Note: the PDK is modified. The flow below ran on ASAP7 with modified .lib files, in which the cells' delays, pin capacitances and power were randomly rescaled. The results are therefore not those of the original ASAP7. The other PDK files (.lef, .gds, wire RC) are unchanged.

[config.mk]
export PLATFORM = asap7
export DESIGN_NAME = serial_addsub_flat
export DESIGN_NICKNAME = d
export VERILOG_FILES = /design/src/rtl/serial_addsub_if.sv /design/src/rtl/serial_addsub.sv /design/src/flat_wrapper.sv
export SDC_FILE = /design/constraint.sdc
export NUM_CORES = 1
export LEC_CHECK = 0
export ABC_AREA = 1
export BC_NLDM_LIB_FILES = /design/modified/asap7sc7p5t_AO_RVT_FF_nldm_211120.lib /design/modified/asap7sc7p5t_INVBUF_RVT_FF_nldm_220122.lib /design/modified/asap7sc7p5t_OA_RVT_FF_nldm_211120.lib /design/modified/asap7sc7p5t_SIMPLE_RVT_FF_nldm_211120.lib /design/modified/asap7sc7p5t_SEQ_RVT_FF_nldm_220123.lib
export BUFFER_PORTS_ARGS = -buffer_cell BUFx2_ASAP7_75t_R
export CORE_ASPECT_RATIO = 1.25
export CORE_MARGIN = 1
export CORE_UTILIZATION = 62
export CORNER = BC
export CTS_CLUSTER_SIZE = 16
export DETAILED_ROUTE_END_ITERATION = 8
export GPL_TIMING_DRIVEN = 0
export PLACE_DENSITY = 0.87
export SLEW_MARGIN = 5
export SYNTH_ARGS = -nofsm -noshare
export SYNTH_HDL_FRONTEND = slang
export SYNTH_SLANG_ARGS = --single-unit
[constraint.sdc]
# times in ps, capacitances in fF
create_clock -name clk -period 260 [get_ports clk]
set_input_delay 39 -clock clk [delete_from_list [all_inputs] [get_ports clk]]
set_output_delay 39 -clock clk [all_outputs]
set_load 1 [all_outputs]
[src/rtl/serial_addsub_if.sv]
// Operand/result handshake bundle for the digit-serial adder/subtractor.
// slave is the adder side, master is the producer/consumer side.
interface serial_addsub_if #(
  parameter int WIDTH = 8
);
  logic             in_valid;
  logic             in_ready;
  logic [WIDTH-1:0] a;
  logic [WIDTH-1:0] b;
  logic             sub;
  logic             abort;
  logic             out_valid;
  logic             out_ready;
  logic [WIDTH-1:0] out;
  logic             cout;
  logic             ovf;
  logic             busy;

  modport slave (
    input  in_valid, a, b, sub, abort,
    input  out_ready,
    output in_ready, out_valid, out,
    output cout, ovf, busy
  );

  modport master (
    output in_valid, a, b, sub, abort,
    output out_ready,
    input  in_ready, out_valid, out,
    input  cout, ovf, busy
  );
endinterface

[src/rtl/serial_addsub.sv]
// Digit-serial adder/subtractor, DIGIT bits per cycle, LSB first.
// Subtraction is A + ~B + 1 with the +1 entering as the initial carry.
module serial_addsub #(
  parameter int WIDTH = 8,
  parameter int DIGIT = 1
) (
  input logic            clk,
  input logic            rst_n,
  serial_addsub_if.slave io
);
  localparam int N  = WIDTH / DIGIT;
  localparam int CW = $clog2(N) + 1;
  localparam logic [CW-1:0] LAST = CW'(N - 1);

  localparam logic [1:0] IDLE = 2'b00;
  localparam logic [1:0] ADD  = 2'b01;
  localparam logic [1:0] DONE = 2'b10;

  logic [1:0]       state_q, state_d;
  logic [WIDTH-1:0] a_q, a_d;
  logic [WIDTH-1:0] b_q, b_d;
  logic [WIDTH-1:0] out_q, out_d;
  logic [CW-1:0]    count_q, count_d;
  logic             carry_q, carry_d;
  logic             cout_q, cout_d;
  logic             ovf_q, ovf_d;

  logic [DIGIT:0]         dsum;
  logic [WIDTH+DIGIT-1:0] shin;
  logic                   ovf_w;

  assign dsum = {1'b0, a_q[DIGIT-1:0]}
              + {1'b0, b_q[DIGIT-1:0]}
              + {{DIGIT{1'b0}}, carry_q};

  // New digit enters at the top; the register fills LSB-first.
  assign shin = {dsum[DIGIT-1:0], out_q};

  assign ovf_w = (a_q[DIGIT-1] == b_q[DIGIT-1])
              && (dsum[DIGIT-1] != a_q[DIGIT-1]);

  always_comb begin
    state_d = state_q;
    a_d     = a_q;
    b_d     = b_q;
    out_d   = out_q;
    count_d = count_q;
    carry_d = carry_q;
    cout_d  = cout_q;
    ovf_d   = ovf_q;
    case (state_q)
      IDLE: begin
        if (io.in_valid) begin
          a_d     = io.a;
          b_d     = io.sub ? ~io.b : io.b;
          carry_d = io.sub;
          count_d = '0;
          out_d   = '0;
          state_d = ADD;
        end
      end
      ADD: begin
        if (io.abort) begin
          state_d = IDLE;
        end else begin
          out_d   = shin[WIDTH+DIGIT-1:DIGIT];
          a_d     = a_q >> DIGIT;
          b_d     = b_q >> DIGIT;
          carry_d = dsum[DIGIT];
          if (count_q == LAST) begin
            cout_d  = dsum[DIGIT];
            ovf_d   = ovf_w;
            state_d = DONE;
          end else begin
            count_d = count_q + 1'b1;
          end
        end
      end
      DONE: begin
        if (io.out_ready) state_d = IDLE;
      end
      default: state_d = IDLE;
    endcase
  end

  always_ff @(posedge clk or negedge rst_n) begin
    if (!rst_n) begin
      state_q <= IDLE;
      a_q     <= '0;
      b_q     <= '0;
      out_q   <= '0;
      count_q <= '0;
      carry_q <= 1'b0;
      cout_q  <= 1'b0;
      ovf_q   <= 1'b0;
    end else begin
      state_q <= state_d;
      a_q     <= a_d;
      b_q     <= b_d;
      out_q   <= out_d;
      count_q <= count_d;
      carry_q <= carry_d;
      cout_q  <= cout_d;
      ovf_q   <= ovf_d;
    end
  end

  assign io.in_ready  = (state_q == IDLE);
  assign io.out_valid = (state_q == DONE);
  assign io.busy      = (state_q == ADD);
  assign io.out       = out_q;
  assign io.cout      = cout_q;
  assign io.ovf       = ovf_q;
endmodule

[src/flat_wrapper.sv]
// flat-port wrapper written by rule: the top's interface ports become plain ports
module serial_addsub_flat 
#(
  parameter int WIDTH = 8,
  parameter int DIGIT = 1
)
  (clk, rst_n, io_in_valid, io_a, io_b, io_sub, io_abort, io_out_ready, io_in_ready, io_out_valid, io_out, io_cout, io_ovf, io_busy);
  serial_addsub_if #(.WIDTH(WIDTH)) io_i ();
  input logic clk;
  input logic rst_n;
  input wire logic [$bits(io_i.in_valid)-1:0] io_in_valid;
  input wire logic [$bits(io_i.a)-1:0] io_a;
  input wire logic [$bits(io_i.b)-1:0] io_b;
  input wire logic [$bits(io_i.sub)-1:0] io_sub;
  input wire logic [$bits(io_i.abort)-1:0] io_abort;
  input wire logic [$bits(io_i.out_ready)-1:0] io_out_ready;
  output wire logic [$bits(io_i.in_ready)-1:0] io_in_ready;
  output wire logic [$bits(io_i.out_valid)-1:0] io_out_valid;
  output wire logic [$bits(io_i.out)-1:0] io_out;
  output wire logic [$bits(io_i.cout)-1:0] io_cout;
  output wire logic [$bits(io_i.ovf)-1:0] io_ovf;
  output wire logic [$bits(io_i.busy)-1:0] io_busy;
  assign io_i.in_valid = io_in_valid;
  assign io_i.a = io_a;
  assign io_i.b = io_b;
  assign io_i.sub = io_sub;
  assign io_i.abort = io_abort;
  assign io_i.out_ready = io_out_ready;
  assign io_in_ready = io_i.in_ready;
  assign io_out_valid = io_i.out_valid;
  assign io_out = io_i.out;
  assign io_cout = io_i.cout;
  assign io_ovf = io_i.ovf;
  assign io_busy = io_i.busy;
  serial_addsub #(.WIDTH(WIDTH), .DIGIT(DIGIT)) u_core (.clk(clk), .rst_n(rst_n), .io(io_i));
endmodule
[asap7_excerpts/config.mk]
# Excerpt of asap7/config.mk
# A value set with ?= is a default, which the design's own settings replace.
export DONT_USE_CELLS          = *x1p*_ASAP7* *xp*_ASAP7*
export DONT_USE_CELLS          += SDF* ICG*
export MIN_ROUTING_LAYER       ?= M2
export MIN_CLK_ROUTING_LAYER   ?= M4
export MAX_ROUTING_LAYER       ?= M7
[asap7_excerpts/tech.lef]
# Excerpt of asap7/lef/asap7_tech_1x_201209.lef
LAYER M2
  TYPE ROUTING ;
  DIRECTION HORIZONTAL ;
  WIDTH 0.018 ;
  PITCH 0.045 0.036 ;
END M2
LAYER M3
  TYPE ROUTING ;
  DIRECTION VERTICAL ;
  PITCH 0.036 ;
  WIDTH 0.018 ;
END M3
LAYER M4
  TYPE ROUTING ;
  DIRECTION HORIZONTAL ;
  PITCH 0.048 ;
  WIDTH 0.024 ;
END M4
LAYER M5
  TYPE ROUTING ;
  DIRECTION VERTICAL ;
  PITCH 0.048 ;
  WIDTH 0.024 ;
END M5
LAYER M6
  TYPE ROUTING ;
  DIRECTION HORIZONTAL ;
  PITCH 0.064 ;
  WIDTH 0.032 ;
END M6
LAYER M7
  TYPE ROUTING ;
  DIRECTION VERTICAL ;
  PITCH 0.064 ;
  WIDTH 0.032 ;
  TYPE ROUTING ;
  DIRECTION VERTICAL ;
END M7
# Excerpt of asap7/lef/asap7sc7p5t_28_R_1x_220121a.lef
SITE asap7sc7p5t
  CLASS CORE ;
  SIZE 0.054 BY 0.270 ;
END asap7sc7p5t
[asap7_excerpts/setRC.tcl]
# Excerpt of asap7/setRC.tcl
# Resistance in kohm and capacitance in fF, per um of wire. Final timing uses extracted values instead.
set_layer_rc -layer M2 -resistance 4.62311E-02 -capacitance 1.84542E-01
set_layer_rc -layer M3 -resistance 3.63251E-02 -capacitance 1.53955E-01
set_layer_rc -layer M4 -resistance 2.03083E-02 -capacitance 1.89434E-01
set_layer_rc -layer M5 -resistance 1.93005E-02 -capacitance 1.71593E-01
set_layer_rc -layer M6 -resistance 1.18619E-02 -capacitance 1.76146E-01
set_layer_rc -layer M7 -resistance 1.25311E-02 -capacitance 1.47030E-01
set_wire_rc -signal -resistance 3.23151E-02 -capacitance 1.73323E-01
set_wire_rc -clock -resistance 5.13971E-02 -capacitance 1.44549E-01
[asap7_excerpts/modified/cells.lib]
/* modified .lib: these are not the original PDK's values */
/* An excerpt, not the whole library; the values are the modified ones that the flow read. Cells:
   for some kinds of gate, the type with the most total area after synthesis of run 1. It also
   covers part of the worst setup path after layout of run 1. Delay tables are given for some arcs
   of that path, cut to the rows and columns near its slews and loads. The other tables are samples,
   cut to their first index points. Units and nominal conditions, the same in each file, are given
   once. Everything else is left out. */
/* /design/modified/asap7sc7p5t_AO_RVT_FF_nldm_211120.lib (modified) */
library (asap7sc7p5t_AO_RVT_FF_nldm_211120) {
  delay_model : table_lookup;
  capacitive_load_unit (1,ff);
  leakage_power_unit : "1pW";
  time_unit : "1ps";
  voltage_unit : "1V";
  nom_voltage : 0.77;
  lu_table_template (delay_template_7x7_x1) {
    variable_1 : input_net_transition;
    variable_2 : total_output_net_capacitance;
  }
  cell (AOI21x1_ASAP7_75t_R) {
    area : 0.11664;
    leakage_power () {
      value : 74.3292;
    }
    pin (Y) {
      direction : output;
      function : "(!A1 * !B) + (!A2 * !B)";
      timing () {
        related_pin : "A1";
        timing_sense : negative_unate;
        timing_type : combinational;
        cell_rise (delay_template_7x7_x1) {
          index_1 ("5, 10, 20");
          index_2 ("0.36, 0.72");
          values ( \
            "6.14718, 7.2145", \
            "7.1156, 8.30213", \
            "8.44055, 9.80678" \
          );
        }
      }
    }
    pin (A1) {
      direction : input;
      capacitance : 1.25219;
    }
    pin (A2) {
      direction : input;
      capacitance : 1.10067;
    }
    pin (B) {
      direction : input;
      capacitance : 1.25404;
    }
  }
}
/* /design/modified/asap7sc7p5t_INVBUF_RVT_FF_nldm_220122.lib (modified) */
library (asap7sc7p5t_INVBUF_RVT_FF_nldm_211120) {
  lu_table_template (delay_template_7x7_x1) {
    variable_1 : input_net_transition;
    variable_2 : total_output_net_capacitance;
  }
  cell (BUFx2_ASAP7_75t_R) {
    area : 0.0729;
    pin (Y) {
      direction : output;
      function : "A";
      timing () {
        related_pin : "A";
        timing_sense : positive_unate;
        timing_type : combinational;
        cell_fall (delay_template_7x7_x1) {
          index_1 ("10, 20, 40");
          index_2 ("1.44, 2.88");
          values ( \
            "13.3794, 15.3481", \
            "16.1612, 18.1377", \
            "20.3927, 22.4843" \
          );
        }
      }
    }
    pin (A) {
      direction : input;
      capacitance : 0.715532;
    }
  }
  cell (BUFx3_ASAP7_75t_R) {
    area : 0.08748;
    pin (Y) {
      direction : output;
      function : "A";
      timing () {
        related_pin : "A";
        timing_sense : positive_unate;
        timing_type : combinational;
        cell_fall (delay_template_7x7_x1) {
          index_1 ("10, 20, 40");
          index_2 ("11.52, 23.04, 46.08");
          values ( \
            "20.3899, 28.4799, 44.4153", \
            "23.1475, 31.231, 47.1495", \
            "27.5328, 35.6546, 51.5816" \
          );
        }
      }
    }
    pin (A) {
      direction : input;
      capacitance : 0.859956;
    }
  }
  cell (BUFx6f_ASAP7_75t_R) {
    area : 0.1458;
    leakage_power () {
      value : 180.042;
    }
    pin (Y) {
      direction : output;
      function : "A";
      timing () {
        related_pin : "A";
        timing_sense : positive_unate;
        timing_type : combinational;
        cell_fall (delay_template_7x7_x1) {
          index_1 ("10, 20");
          index_2 ("11.52, 23.04");
          values ( \
            "15.7931, 20.1114", \
            "18.5076, 22.8235" \
          );
        }
      }
    }
    pin (A) {
      direction : input;
      capacitance : 1.65312;
    }
  }
  cell (INVx1_ASAP7_75t_R) {
    area : 0.04374;
    leakage_power () {
      value : 22.5052;
    }
    pin (Y) {
      direction : output;
      function : "!A";
    }
    pin (A) {
      direction : input;
      capacitance : 0.943528;
    }
  }
  cell (INVx2_ASAP7_75t_R) {
    area : 0.05832;
    pin (Y) {
      direction : output;
      function : "!A";
      timing () {
        related_pin : "A";
        timing_sense : negative_unate;
        timing_type : combinational;
        cell_rise (delay_template_7x7_x1) {
          index_1 ("10, 20");
          index_2 ("5.76, 11.52, 23.04");
          values ( \
            "8.50798, 13.7751, 24.2344", \
            "10.9288, 16.1935, 26.5963" \
          );
        }
      }
    }
    pin (A) {
      direction : input;
      capacitance : 1.82222;
    }
  }
}
/* /design/modified/asap7sc7p5t_OA_RVT_FF_nldm_211120.lib (modified) */
library (asap7sc7p5t_OA_RVT_FF_nldm_211120) {
  lu_table_template (delay_template_7x7_x1) {
    variable_1 : input_net_transition;
    variable_2 : total_output_net_capacitance;
  }
  power_lut_template (power_template_7x7_x1) {
    variable_1 : input_transition_time;
    variable_2 : total_output_net_capacitance;
  }
  cell (OAI21x1_ASAP7_75t_R) {
    area : 0.11664;
    leakage_power () {
      value : 85.1644;
    }
    pin (Y) {
      direction : output;
      function : "(!A1 * !A2) + (!B)";
      timing () {
        related_pin : "A1";
        timing_sense : negative_unate;
        timing_type : combinational;
        cell_rise (delay_template_7x7_x1) {
          index_1 ("5, 10");
          index_2 ("0.72, 1.44");
          values ( \
            "6.09928, 7.63203", \
            "7.30362, 8.81232" \
          );
        }
      }
      internal_power () {
        related_pin : "B";
        when : "(!A1 * A2)";
        rise_power (power_template_7x7_x1) {
          index_1 ("5, 10");
          index_2 ("0.72, 1.44");
          values ( \
            "0.394531, 0.40216", \
            "0.385392, 0.389995" \
          );
        }
      }
    }
    pin (A1) {
      direction : input;
      capacitance : 1.42509;
    }
    pin (A2) {
      direction : input;
      capacitance : 1.24076;
    }
    pin (B) {
      direction : input;
      capacitance : 1.58572;
    }
  }
}
/* /design/modified/asap7sc7p5t_SIMPLE_RVT_FF_nldm_211120.lib (modified) */
library (asap7sc7p5t_SIMPLE_RVT_FF_nldm_250407) {
  lu_table_template (delay_template_7x7) {
    variable_1 : input_net_transition;
    variable_2 : total_output_net_capacitance;
  }
  power_lut_template (power_template_7x7) {
    variable_1 : input_transition_time;
    variable_2 : total_output_net_capacitance;
  }
  cell (AND3x1_ASAP7_75t_R) {
    area : 0.08748;
    cell_leakage_power : 77.3788;
    leakage_power () {
      value : 77.3788;
    }
    pin (Y) {
      direction : output;
      function : "(A * B * C)";
      timing () {
        related_pin : "A";
        timing_sense : positive_unate;
        timing_type : combinational;
        cell_rise (delay_template_7x7) {
          index_1 ("5, 10, 20");
          index_2 ("0.72, 1.44, 2.88");
          values ( \
            "15.8741, 18.454, 22.8594", \
            "17.1396, 19.7052, 24.1037", \
            "19.6481, 22.2272, 26.6396" \
          );
        }
      }
    }
    pin (A) {
      direction : input;
      capacitance : 0.699055;
    }
    pin (B) {
      direction : input;
      capacitance : 0.655318;
    }
    pin (C) {
      direction : input;
      capacitance : 0.690596;
    }
  }
  cell (FAx1_ASAP7_75t_R) {
    area : 0.20412;
    cell_leakage_power : 151.247;
    leakage_power () {
      value : 151.247;
    }
    pin (CON) {
      direction : output;
      function : "(!A * !B) + (!A * !CI) + (!B * !CI)";
      timing () {
        related_pin : "A";
        timing_sense : negative_unate;
        timing_type : combinational;
        cell_rise (delay_template_7x7) {
          index_1 ("5, 10, 20");
          index_2 ("0.72, 1.44, 2.88");
          values ( \
            "10.5346, 13.3695, 18.977", \
            "11.5503, 14.3948, 20.0189", \
            "13.4084, 16.2527, 21.891" \
          );
        }
      }
    }
    pin (SN) {
      direction : output;
      function : "(A * B * !CI) + (A * !B * CI) + (!A * B * CI) + (!A * !B * !CI)";
    }
    pin (A) {
      direction : input;
      capacitance : 2.04328;
    }
    pin (B) {
      direction : input;
      capacitance : 2.24198;
    }
    pin (CI) {
      direction : input;
      capacitance : 1.65129;
    }
  }
  cell (NAND2x1_ASAP7_75t_R) {
    area : 0.08748;
    cell_leakage_power : 74.4833;
    leakage_power () {
      value : 74.4833;
    }
    pin (Y) {
      direction : output;
      function : "(!A) + (!B)";
      timing () {
        related_pin : "A";
        timing_sense : negative_unate;
        timing_type : combinational;
        cell_rise (delay_template_7x7) {
          index_1 ("5, 10");
          index_2 ("0.72, 1.44, 2.88");
          values ( \
            "5.04071, 6.34218, 8.87204", \
            "6.10609, 7.41533, 9.96242" \
          );
        }
      }
      internal_power () {
        related_pin : "B";
        rise_power (power_template_7x7) {
          index_1 ("5, 10");
          index_2 ("0.72, 1.44");
          values ( \
            "0.230503, 0.252014", \
            "0.210232, 0.228896" \
          );
        }
      }
    }
    pin (A) {
      direction : input;
      capacitance : 1.5861;
    }
    pin (B) {
      direction : input;
      capacitance : 1.58841;
    }
  }
  cell (NOR2x1_ASAP7_75t_R) {
    area : 0.08748;
    cell_leakage_power : 47.2491;
    leakage_power () {
      value : 47.2491;
    }
    pin (Y) {
      direction : output;
      function : "(!A * !B)";
      timing () {
        related_pin : "B";
        timing_sense : negative_unate;
        timing_type : combinational;
        cell_fall (delay_template_7x7) {
          index_1 ("10, 20, 40");
          index_2 ("1.44, 2.88");
          values ( \
            "6.71352, 9.30861", \
            "8.45561, 11.5516", \
            "10.7425, 14.8055" \
          );
        }
      }
    }
    pin (A) {
      direction : input;
      capacitance : 1.49253;
    }
    pin (B) {
      direction : input;
      capacitance : 1.51274;
    }
  }
  cell (OR4x1_ASAP7_75t_R) {
    area : 0.10206;
    cell_leakage_power : 91.5087;
    leakage_power () {
      value : 91.5087;
    }
    pin (Y) {
      direction : output;
      function : "(A) + (B) + (C) + (D)";
      timing () {
        related_pin : "A";
        timing_sense : positive_unate;
        timing_type : combinational;
        cell_rise (delay_template_7x7) {
          index_1 ("5, 10");
          index_2 ("0.72, 1.44, 2.88");
          values ( \
            "12.0829, 14.5777, 19.2565", \
            "13.8094, 16.3072, 20.9996" \
          );
        }
      }
    }
    pin (A) {
      direction : input;
      capacitance : 0.663499;
    }
    pin (B) {
      direction : input;
      capacitance : 0.619781;
    }
    pin (C) {
      direction : input;
      capacitance : 0.618457;
    }
    pin (D) {
      direction : input;
      capacitance : 0.636747;
    }
  }
  cell (TIEHIx1_ASAP7_75t_R) {
    area : 0.04374;
    cell_leakage_power : 0.769713;
    leakage_power () {
      value : 0.769713;
    }
    pin (H) {
      direction : output;
      function : "1";
    }
  }
  cell (XNOR2x2_ASAP7_75t_R) {
    area : 0.16038;
    cell_leakage_power : 109.599;
    leakage_power () {
      value : 109.599;
    }
    pin (Y) {
      direction : output;
      function : "(A * B) + (!A * !B)";
      timing () {
        related_pin : "A";
        timing_sense : non_unate;
        timing_type : combinational;
        cell_rise (delay_template_7x7) {
          index_1 ("5, 10, 20");
          index_2 ("1.44, 2.88");
          values ( \
            "13.2706, 14.7217", \
            "14.01, 15.4646", \
            "15.3043, 16.757" \
          );
        }
      }
    }
    pin (A) {
      direction : input;
      capacitance : 1.16882;
    }
    pin (B) {
      direction : input;
      capacitance : 1.09549;
    }
  }
}
/* /design/modified/asap7sc7p5t_SEQ_RVT_FF_nldm_220123.lib (modified) */
library (asap7sc7p5t_SEQ_RVT_FF_nldm_220123) {
  lu_table_template (delay_template_7x7) {
    variable_1 : input_net_transition;
    variable_2 : total_output_net_capacitance;
  }
  power_lut_template (passive_power_template_7x1) {
    variable_1 : input_transition_time;
  }
  cell (DFFASRHQNx1_ASAP7_75t_R) {
    area : 0.37908;
    leakage_power () {
      value : 175.417;
    }
    pin (QN) {
      direction : output;
      function : "IQN";
      timing () {
        related_pin : "CLK";
        timing_sense : non_unate;
        timing_type : rising_edge;
        cell_fall (delay_template_7x7) {
          index_1 ("10, 20, 40, 80");
          index_2 ("1.44, 2.88");
          values ( \
            "33.1625, 38.1527", \
            "35.3714, 40.3683", \
            "38.6474, 43.637", \
            "42.9988, 47.9913" \
          );
        }
      }
    }
    pin (CLK) {
      direction : input;
      capacitance : 0.704413;
      internal_power () {
        when : "(!D * !RESETN * !SETN * !QN)";
        rise_power (passive_power_template_7x1) {
          index_1 ("5, 10");
          values ( \
            "0.22746, 0.224169" \
          );
        }
      }
    }
    pin (D) {
      direction : input;
      capacitance : 0.872801;
    }
    pin (RESETN) {
      direction : input;
      capacitance : 1.12407;
    }
    pin (SETN) {
      direction : input;
      capacitance : 1.63024;
    }
    ff (IQN,IQNN) {
      clear : "!SETN";
      clocked_on : "CLK";
      next_state : "!D";
      preset : "!RESETN";
    }
  }
}
# results with the modified .lib
# Use of the excerpt's cells after synthesis of run 1
[synth_cells_by_type] cell_type="DFFASRHQNx1" count=33 area_um2=12.510
[synth_cells_by_type] cell_type="NAND2x1" count=56 area_um2=4.899
[synth_cells_by_type] cell_type="OAI21x1" count=30 area_um2=3.499
[synth_cells_by_type] cell_type="NOR2x1" count=19 area_um2=1.662
[synth_cells_by_type] cell_type="INVx1" count=35 area_um2=1.531
[synth_cells_by_type] cell_type="XNOR2x2" count=9 area_um2=1.443
[synth_cells_by_type] cell_type="BUFx6f" count=4 area_um2=0.583
[synth_cells_by_type] cell_type="BUFx3" count=4 area_um2=0.350
[synth_cells_by_type] cell_type="FAx1" count=1 area_um2=0.204
[synth_cells_by_type] cell_type="AND3x1" count=2 area_um2=0.175
[synth_cells_by_type] cell_type="AOI21x1" count=1 area_um2=0.117
[synth_cells_by_type] cell_type="OR4x1" count=1 area_um2=0.102
[synth_cells_by_type] cell_type="BUFx2" count=1 area_um2=0.073
[synth_cells_by_type] cell_type="INVx2" count=1 area_um2=0.058
[synth_cells_by_type] cell_type="TIEHIx1" count=1 area_um2=0.044
[synth_cells_by_type] cell_type="types not in the excerpt (11)" count=24 area_um2=3.368
[synth_cells_by_type] cell_type="total" count=222 area_um2=30.618

# Cell delays on the worst setup path of the routed design of run 1
# With extracted wires. A load is pins plus wire; the timer also models wire resistance, so a delay can differ from the table's value at that load.
[layout_launch] path_kind="flip-flop to output port" launch_clk_at_ps=36.2
[layout_arcs] cell_type="DFFASRHQNx1" pins="CLK->QN" edge_in_out="rise->fall" input_wire_delay_ps=0.0 input_slew_ps=25.5 fanout=1 output_load_fF=1.73 arc_delay_ps=37.2 out_arrival_ps=73.4
[layout_arcs] cell_type="BUFx6f" pins="A->Y" edge_in_out="fall->fall" input_wire_delay_ps=0.1 input_slew_ps=16.6 fanout=5 output_load_fF=11.79 arc_delay_ps=16.9 out_arrival_ps=90.4
[layout_arcs] cell_type="INVx2" pins="A->Y" edge_in_out="fall->rise" input_wire_delay_ps=1.7 input_slew_ps=14.0 fanout=3 output_load_fF=6.31 arc_delay_ps=9.8 out_arrival_ps=101.9
[layout_arcs] cell_type="NOR2x1" pins="B->Y" edge_in_out="rise->fall" input_wire_delay_ps=0.3 input_slew_ps=15.2 fanout=2 output_load_fF=2.14 arc_delay_ps=8.9 out_arrival_ps=111.1
[layout_arcs] cell_type="BUFx3" pins="A->Y" edge_in_out="fall->fall" input_wire_delay_ps=0.2 input_slew_ps=11.9 fanout=10 output_load_fF=15.27 arc_delay_ps=22.0 out_arrival_ps=133.3
[layout_arcs] cell_type="BUFx2" pins="A->Y" edge_in_out="fall->fall" input_wire_delay_ps=3.6 input_slew_ps=29.5 fanout=1 output_load_fF=1.14 arc_delay_ps=17.7 out_arrival_ps=154.6
[layout_path_end] arrival_ps=154.7 t_required_ps=221.0 setup_slack_ps=66.3

# results with the modified .lib
==> impl_metrics.tcl, run 1 <==
set metrics [dict create \
    avgSynthCellArea_um2 0.138 \
    grt_pass1_vias 1927 \
    vias 1941 \
    clock.fmax_mhz 5160 \
    diodes 0 \
    dieArea_um2 81.7 \
    pwr-share-clk 0.181 \
    place_inst 343 \
    core_area_um2 46.9 \
    seq_power_share 0.289 \
    io_pins 35 \
    layout_setup_ws_ps 66.3 \
    track_usage 0.0794 \
    final-setup-viol-count 0 \
    area.growth.synth_to_final_pct 19.6 \
    layout-drive-gt1-share 0.271 \
    worstMarginPinSlew_ps 124 \
    pwr-share-comb 0.530 \
    die_x_um 8.29 \
    gr-total-overflow 0 \
    clock_latency_ps 36 \
    cts_resized 0 \
    yosysUniqueCellTypes 26 \
    cp_max_fo 10 \
    wl_m2_um 155 \
    post-route-period-util 0.745 \
    placed_area_um2 36.1 \
    vias_per_cell 5.53 \
    fill_cells 249 \
    synth_common_cells "NAND2x1 (56), INVx1 (35), DFFASRHQNx1 (33)" \
    critical_path_buf_inv_count 4 \
    clockBufferDepth 2 \
    slowest_delay_ps 37 \
    syn-cell-area_um2 30.6 \
    yosysSeqAreaShare 0.409 \
    async_flop_share 1.00 \
    rows 28 \
    period_needed_ps 194 \
    wl_m4_um 45 \
    start_util 0.652 \
    post-cts-setup-buffer-count 0 \
    yosys_warnings 1 \
    wirelength_um 486 \
    internal_power_w 0.000267 \
    p_leak_nw 16.0 \
    final_area_um2 36.6 \
    final_cells 351 \
    worst_ep_arrival_time_ps 155 \
    drv_cap 0 \
    power_density_mw_per_mm2 16300 \
    h-tree-depth 2 \
    wire_per_inst_um 1.38 \
    power.switching_w 0.000330 \
    swShare 0.552 \
    nets 317 \
    criticalPathCategory "reg -> out" \
    routed-wl-m3_um 259 \
    start_kind "flop" \
    yosys.area.top_type "DFFASRHQNx1" \
    yosysMostFrequentCell "NAND2x1" \
    vdd_drop_max_uv 3250 \
    gp_congestion 0.495 \
    slowest_stage "DFFASRHQNx1" \
    postRouteAntennaNets 0 \
    die_h_um 9.86 \
    firstDrtPassIters 2 \
    netlist_instances 222 \
    required_ps 221 \
    slew_viol_final 0 \
    tns_ps 0 \
    cts_hold_buf 0 \
    synth_top_flop_cell "DFFASRHQNx1" \
    crit_path_end_kind "output pin" \
    final.setup_skew_ps 3.16 \
    path_clk_slew_ps 25 \
    root_buffer "BUFx2" \
    r2r_slack_ps 116 \
    numCtsBuffers 5 \
    ys_ff_latch 33 \
    grt_pass1_wl_um 816 \
    rsz0062_at_grt "no" \
    hold_viol 0 \
    drc 0 \
    outcome "finished, final reports clean" \
    grt_max_degree 34 \
    worstHoldPathType "in -> reg" \
    synthDominantCellAreaShare 0.409 \
    numPortBuffers 33 \
    dp_slack_ps 110 \
    drtIter0Drc 33 \
    cts_tree "done" \
    slew-limit-headroom 0.613 \
    top_layer_used "M5" \
    seq_area_um2 12.5 \
    netlist_top_cells_area "DFFASRHQNx1 (41%), NAND2x1 (16%), OAI21x1 (11%)" \
    crit_family "buffers and inverters" \
    dp_hpwl_um 382 \
    clock_sinks 33 \
    multi_input_area_um2 14.8 \
    worstPathCellList "BUFx6f -> INVx2 -> NOR2x1 -> BUFx3 -> BUFx2" \
]
cells in the final DEF, fill, tap and decap left out, drive strengths merged, types with 2 or more instances in the layout:
| cell | n |
|---|---|
| NAND2 | 58 |
| BUF | 51 |
| INV | 38 |
| DFFASRHQN | 33 |
| TIEHI | 33 |
| OAI21 | 30 |
| NOR2 | 20 |
| OA21 | 12 |
| XNOR2 | 9 |
| AND3 | 2 |
| NOR3 | 2 |
metal layers:
| layer | global-route usage | vias up |
|---|---|---|
| M7 | 0 | - |
| M2 | 0.153 | 1034 |
| M3 | 0.169 | 104 |
| M1 | - | 777 |
| M6 | 0 | 0 |
| M5 | 0.0369 | 0 |
| M4 | 0.0283 | 26 |
flip-flops by register name, summed over array words and instances, names as in the netlist:
signal / flops
u_core.io.cout: 1
u_core.io.out: 8
u_core.b_q: 8
u_core.carry_q: 1
u_core.a_q: 8
u_core.io.ovf: 1
u_core.state_q: 2
u_core.count_q: 4
through the flow:
stage	hold WS (ps)	total power [W]	utilization
after floorplan	25.6	0.000449	-
after global placement	30.7	0.000488	0.768
after detailed placement	31.1	0.000492	0.768
after CTS	4.98	0.000599	0.780
after global routing	3.71	0.000619	0.780
final	6.00	0.000597	0.780
kinds of logic (layout without fill, tap and decap cells):
group | count (synthesis) | count (layout) | synth area share
other | 1 | 33 | 0.00143
AOI/OAI and AO/OA | 45 | 45 | 0.166
xor gates and xnor gates | 10 | 10 | 0.0524
and+or+nand+nor | 84 | 84 | 0.258
adders and majority gates | 1 | 1 | 0.00667
buffers and inverters | 48 | 89 | 0.108
DFF | 33 | 33 | 0.409
worst paths after layout:
kind | end | start | cells after the start
max | io_busy | u_core.state_q[1] | 5
min | u_core.state_q[1] | io_out_ready | 2
max reg2reg | u_core.a_q[3] | u_core.state_q[0] | 6
min reg2reg | u_core.a_q[7] | u_core.a_q[7] | 1
max in group asynchronous | u_core.b_q[1] | rst_n | 1
min in group asynchronous | u_core.io.out[1] | rst_n | 1
cell type report:
| cell class | instances | area share |
|---|---|---|
| clock inverters | 2 | 0.00319 |
| flip-flops and latches | 33 | 0.342 |
| clock buffers | 6 | 0.0119 |
| plain buffers | 12 | 0.0466 |
| tie cells | 33 | 0.0394 |
| multi-input cells | 140 | 0.403 |
| well taps | 56 | 0.0446 |
| inverters | 36 | 0.0434 |
| repair buffers | 33 | 0.0657 |
power groups by stage:
stage | clock (W) | combinational, W | sequential (W)
after global placement | 0 | 0.000313 | 0.000174
after global routing | 0.000115 | 0.000330 | 0.000175
final | 0.000108 | 0.000316 | 0.000173
after floorplan | 0 | 0.000278 | 0.000172
after CTS | 0.000109 | 0.000317 | 0.000173
after detailed placement | 0 | 0.000316 | 0.000176
(Power assumes the default switching activity.)
==> run 2, diff against run 1 <==
--- a/config.mk
+++ b/config.mk
@@ -5,17 +5,17 @@
 export SDC_FILE = /design/constraint.sdc
 export NUM_CORES = 1
 export LEC_CHECK = 0
-export ABC_AREA = 1
+export ABC_AREA = 0
 export BC_NLDM_LIB_FILES = /design/modified/asap7sc7p5t_AO_RVT_FF_nldm_211120.lib /design/modified/asap7sc7p5t_INVBUF_RVT_FF_nldm_220122.lib /design/modified/asap7sc7p5t_OA_RVT_FF_nldm_211120.lib /design/modified/asap7sc7p5t_SIMPLE_RVT_FF_nldm_211120.lib /design/modified/asap7sc7p5t_SEQ_RVT_FF_nldm_220123.lib
 export BUFFER_PORTS_ARGS = -buffer_cell BUFx2_ASAP7_75t_R
 export CORE_ASPECT_RATIO = 1.25
 export CORE_MARGIN = 1
-export CORE_UTILIZATION = 62
+export CORE_UTILIZATION = 56
 export CORNER = BC
 export CTS_CLUSTER_SIZE = 16
 export DETAILED_ROUTE_END_ITERATION = 8
 export GPL_TIMING_DRIVEN = 0
-export PLACE_DENSITY = 0.87
+export PLACE_DENSITY = 0.81
 export SLEW_MARGIN = 5
 export SYNTH_ARGS = -nofsm -noshare
 export SYNTH_HDL_FRONTEND = slang
==> constraint.sdc (replaced) <==
# times in ps, capacitances in fF
create_clock -name clk -period 200 [get_ports clk]
set_input_delay 30 -clock clk [delete_from_list [all_inputs] [get_ports clk]]
set_output_delay 30 -clock clk [all_outputs]
set_load 1 [all_outputs]
# results with the modified .lib
==> run 2 against run 1 <==
Compared with the run above: combinational power grew 7.0%; largest power group unchanged; die area fell by 3.5%; global-route usage is essentially flat; critical endpoint is now io_out_valid; largest cell class is now registers; worst hold slack better by 2.8 ps; register-to-register slack worse by 85 ps; via count down 4.6%.
==> impl_metrics.tcl, run 2 <==
set metrics [dict create \
    outcome "finished, final reports clean" \
    yosys.area.top_type "DFFASRHQNx1" \
    post-route-util 0.705 \
    power_density_mw_per_mm2 23300 \
    area.growth.synth_to_final_pct 23.2 \
    cp_max_fo 10 \
    drtIter0Drc 36 \
    grt_pass1_vias 1786 \
    required_ps 170 \
    gr-total-overflow 0 \
    slew-limit-headroom 0.576 \
    netlist_top_cells_area "DFFASRHQNx1 (47%), AO21x1 (8.3%), OA211x2 (6.6%)" \
    start_kind "flop" \
    rows 28 \
    io_pins 35 \
    vdd_drop_max_uv 3710 \
    synth_common_cells "DFFASRHQNx1 (33), INVx1 (31), AO21x1 (25)" \
    die_x_um 8.14 \
    gp_congestion 0.494 \
    layout-drive-gt1-share 0.342 \
    clockBufferDepth 2 \
    post-cts-setup-buffer-count 0 \
    cts_hold_buf 0 \
    clock_sinks 33 \
    clock.fmax_mhz 5260 \
    hold_viol 0 \
    track_usage 0.0791 \
    worstHoldPathType "in -> reg" \
    tns_ps 0 \
    firstDrtPassIters 4 \
    dieArea_um2 78.8 \
    synth_top_flop_cell "DFFASRHQNx1" \
    clock_latency_ps 37 \
    root_buffer "BUFx2" \
    start_util 0.573 \
    ys_ff_latch 33 \
    numCtsBuffers 5 \
    core_area_um2 46.1 \
    path_clk_slew_ps 25 \
    async_flop_share 1.00 \
    yosys_warnings 1 \
    final.setup_skew_ps 3.27 \
    rsz0062_at_grt "no" \
    grt_max_degree 34 \
    period_needed_ps 190 \
    wirelength_um 462 \
    final-setup-viol-count 0 \
    synthDominantCellAreaShare 0.474 \
    slew_viol_final 0 \
    crit_path_end_kind "output pin" \
    yosysSeqAreaShare 0.474 \
    numPortBuffers 33 \
    avgSynthCellArea_um2 0.144 \
    wire_per_inst_um 1.48 \
    post-route-period-util 0.951 \
    p_leak_nw 13.3 \
    cts_tree "done" \
    die_h_um 9.68 \
    mostFrequentLayoutCells "BUFx2 (47), DFFASRHQNx1 (33), TIEHIx1 (33), INVx1 (31), AO21x1 (25)" \
    yosysMostFrequentCell "DFFASRHQNx1" \
    netlist_instances 184 \
    worst_ep_arrival_time_ps 160 \
    grt_pass1_wl_um 786 \
    h-tree-depth 2 \
    postRouteAntennaNets 0 \
    layout_commonest_cell "BUFx2" \
    drv_cap 0 \
    dp_hpwl_um 342 \
    vias 1851 \
    yosysUniqueCellTypes 24 \
    nets 279 \
    diodes 0 \
    vias_per_cell 5.91 \
    criticalPathCategory "reg -> out" \
    drc 0 \
    worstMarginPinSlew_ps 136 \
    syn-cell-area_um2 26.4 \
]
-- run 2: cell count changes after synthesis, sizes merged, moves of 15 or more --
cell | before | now
NAND2 | 58 | 5
AO21 | 1 | 25
OAI21 | 30 | 11
NOR2 | 20 | 2
OA211 | 0 | 15
-- run 2: logic make-up after synthesis --
kind of cell	after synthesis	synth area share
AOI/OAI and AO/OA	67	0.267
buffers and inverters	44	0.0927
DFF	33	0.474
and+or+nand+nor	29	0.103
xor gates and xnor gates	9	0.0546
adders and majority gates	1	0.00773
other	1	0.00166
-- run 2: metrics by stage --
step	area (µm²)	hold slack [ps]	instances	setup WS (ps)	total power, W
2_1_floorplan	27.8	16.6	216	43.7	0.000549
3_3_place_gp	31.9	32.8	305	37.9	0.000604
3_5_place_dp	31.9	32.9	305	35.9	0.000609
4_1_cts	32.5	8.17	313	5.23	0.000759
5_1_grt	32.5	5.97	313	3.58	0.000789
6_report	32.5	8.79	313	9.89	0.000758
-- run 2: final timing paths --
| kind | from | end | slack, ps | cells after the start |
|---|---|---|---|---|
| setup / recovery | u_core.state_q[1] | io_out_valid | 10 | 5 |
| hold / removal | io_a[7] | u_core.a_q[7] | 9 | 2 |
| max in group asynchronous | rst_n | u_core.state_q[1] | 153 | 1 |
| hold reg to reg | u_core.io.out[7] | u_core.io.out[7] | 33 | 1 |
| min in group asynchronous | rst_n | u_core.b_q[4] | 14 | 1 |
| setup reg to reg | u_core.count_q[1] | u_core.io.cout | 32 | 4 |
-- run 2: power by group --
group	switching [W]	leakage, nW	total, W	internal (W)
Combinational	0.000193	9.65	0.000338	0.000145
Clock	0.000109	0.293	0.000152	0.0000430
Sequential	0.0000571	3.39	0.000268	0.000210
-- run 2: per-layer routing --
metal	global-route usage	vias to the layer above	routed length, µm
M2	0.167	997	161
M3	0.160	99	237
M7	0	-	0
M4	0.0266	23	41
M5	0.0350	0	21
M6	0	0	0
M1	-	732	-
-- run 2: critical path: stages (launching register included) --
cell and delay [ps]:
DFFASRHQNx1 42, BUFx3 21, INVx1 7, BUFx3 21, AND2x2 20, BUFx2 12
-- run 2: cell type report --
type	instances	area, µm²
Fill cell	260	13.6
Sequential cell	33	12.5
Multi-Input combinational cell	106	11.4
Timing Repair Buffer	33	2.41
Tap cell	56	1.63
Tie cell	33	1.44
Inverter	31	1.36
Buffer	13	1.12
Clock buffer	7	0.598
Clock inverter	1	0.0583
-- run 2: what timing repair did --
item	CTS	global route
setup endpoints to repair	1	1
pin swaps	0	0
resized for setup	1	1
==> run 3, diff against run 2 <==
--- a/config.mk
+++ b/config.mk
@@ -6,16 +6,18 @@
 export NUM_CORES = 1
 export LEC_CHECK = 0
 export ABC_AREA = 0
+export ABC_CLOCK_PERIOD_IN_PS = 240
 export BC_NLDM_LIB_FILES = /design/modified/asap7sc7p5t_AO_RVT_FF_nldm_211120.lib /design/modified/asap7sc7p5t_INVBUF_RVT_FF_nldm_220122.lib /design/modified/asap7sc7p5t_OA_RVT_FF_nldm_211120.lib /design/modified/asap7sc7p5t_SIMPLE_RVT_FF_nldm_211120.lib /design/modified/asap7sc7p5t_SEQ_RVT_FF_nldm_220123.lib
 export BUFFER_PORTS_ARGS = -buffer_cell BUFx2_ASAP7_75t_R
 export CORE_ASPECT_RATIO = 1.25
 export CORE_MARGIN = 1
-export CORE_UTILIZATION = 56
+export CORE_UTILIZATION = 61
 export CORNER = BC
 export CTS_CLUSTER_SIZE = 16
 export DETAILED_ROUTE_END_ITERATION = 8
 export GPL_TIMING_DRIVEN = 0
-export PLACE_DENSITY = 0.81
+export HOLD_SLACK_MARGIN = 5.0
+export PLACE_DENSITY = 0.87
 export SLEW_MARGIN = 5
 export SYNTH_ARGS = -nofsm -noshare
 export SYNTH_HDL_FRONTEND = slang
==> constraint.sdc (replaced) <==
# times in ps, capacitances in fF
create_clock -name clk -period 240 [get_ports clk]
set_input_delay 36 -clock clk [delete_from_list [all_inputs] [get_ports clk]]
set_output_delay 36 -clock clk [all_outputs]
set_load 1 [all_outputs]
# results with the modified .lib
==> run 3 against run 2 <==
Compared with the run above: clock skew up 0.47 ps; global-route usage increased by 0.49 points; cell area decreased by 0.45%; critical path depth unchanged; flip-flop and latch count stayed put; non-clock buffer count unchanged; via count rose by 4.8%; sequential share of layout area grew 0.17 points; largest cell class unchanged; highest routed layer unchanged.
==> impl_metrics.tcl, run 3 (same netlist as run 2, synthesis figures left out) <==
set metrics [dict create \
    outcome "finished, final reports clean" \
    path_clk_slew_ps 26 \
    slew_viol_final 0 \
    core_area_um2 40.9 \
    clock_latency_ps 37 \
    cp_max_fo 10 \
    clock_sinks 33 \
    final_cells 309 \
    diodes 0 \
    h-tree-depth 2 \
    worstHoldPathType "in -> reg" \
    required_ps 204 \
    start_util 0.645 \
    cts_hold_buf 0 \
    mostFrequentLayoutCells "BUFx2 (49), DFFASRHQNx1 (33), TIEHIx1 (33), INVx1 (31), AO21x1 (25)" \
    io_pins 35 \
    area.growth.synth_to_final_pct 22.6 \
    wirelength_um 479 \
    die_x_um 7.89 \
    layout_commonest_cell "BUFx2" \
    grt_pass1_vias 1773 \
    track_usage 0.0839 \
    layout-drive-gt1-share 0.342 \
    rsz0062_at_grt "no" \
    start_kind "flop" \
    final.setup_skew_ps 3.74 \
    numPortBuffers 33 \
    cts_tree "done" \
    criticalPathCategory "reg -> out" \
    dp_hpwl_um 363 \
    layout_setup_ws_ps 29.4 \
    vias 1940 \
    fill_cells 197 \
    wire_per_inst_um 1.55 \
    postRouteAntennaNets 0 \
    gr-total-overflow 0 \
    post-route-period-util 0.877 \
    hold_viol 0 \
    drv_cap 0 \
    post-route-util 0.791 \
    root_buffer "BUFx2" \
    vias_per_cell 6.28 \
    cts_resized 0 \
    clock.fmax_mhz 4750 \
    firstDrtPassIters 2 \
    dieArea_um2 73.8 \
    grt_max_degree 34 \
    drtIter0Drc 25 \
    numCtsBuffers 5 \
    grt_pass1_wl_um 784 \
    period_needed_ps 211 \
    p_leak_nw 13.3 \
    rows 26 \
    post-cts-setup-buffer-count 0 \
    power_density_mw_per_mm2 19500 \
    drc 0 \
    worst_ep_arrival_time_ps 175 \
    place_inst 301 \
    crit_path_end_kind "output pin" \
    dp_slack_ps 72.9 \
    nets 279 \
    gp_congestion 0.526 \
    tns_ps 0 \
    die_h_um 9.36 \
    final-setup-viol-count 0 \
    clockBufferDepth 2 \
    slew-limit-headroom 0.585 \
    worstMarginPinSlew_ps 133 \
    vdd_drop_max_uv 10700 \
]
[run 3: cell types whose count changed in the layout (fill, tap and decap cells not counted)]
cell,previous run,this run
BUFx2,47,49
BUFx3,2,0
[run 3: routing by layer]
metal  global-route usage  routed length, µm
M4                 0.0322                 62
M7                      0                  0
M3                  0.173                255
M6                      0                  0
M5                 0.0271                 15
M2                  0.179                145
[run 3: critical path, stage by stage (launching register included)]
cell	delay [ps]
DFFASRHQNx1	42
BUFx2	25
INVx1	8
BUFx2	24
AND2x2	23
BUFx2	12
[run 3: area by class of cell]
class,instances,area (µm²),area share
repair buffers,33,2.41,0.0743
plain buffers,13,1.09,0.0338
tie cells,33,1.44,0.0446
clock inverters,1,0.0583,0.00180
inverters,31,1.36,0.0419
clock buffers,7,0.598,0.0185
multi-input cells,106,11.4,0.352
flip-flops and latches,33,12.5,0.386
well taps,52,1.52,0.0468
[run 3: final timing paths]
kind | from | end | slack (ps) | cells past startpoint
max | u_core.state_q[1] | io_out_valid | 29 | 5
min | io_a[7] | u_core.a_q[7] | 14 | 2
max reg2reg | u_core.count_q[1] | u_core.io.cout | 70 | 4
min reg2reg | u_core.io.out[7] | u_core.io.out[7] | 32 | 1
max in group asynchronous | rst_n | u_core.a_q[3] | 189 | 1
min in group asynchronous | rst_n | u_core.b_q[2] | 21 | 1
[run 3: metrics by stage]
step	instance area [µm²]	total power, W	hold WS (ps)
after floorplan	27.8	0.000458	22.6
after global placement	31.7	0.000503	31.3
after detailed placement	31.7	0.000508	31.4
after CTS	32.4	0.000634	14.2
after global routing	32.4	0.000655	13.1
final	32.4	0.000633	14.4
[run 3: power breakdown]
part	internal, W	switching (W)
combinational	0.000121	0.000161
sequential	0.000175	0.0000482
clock	0.0000359	0.0000914
total	0.000332	0.000301
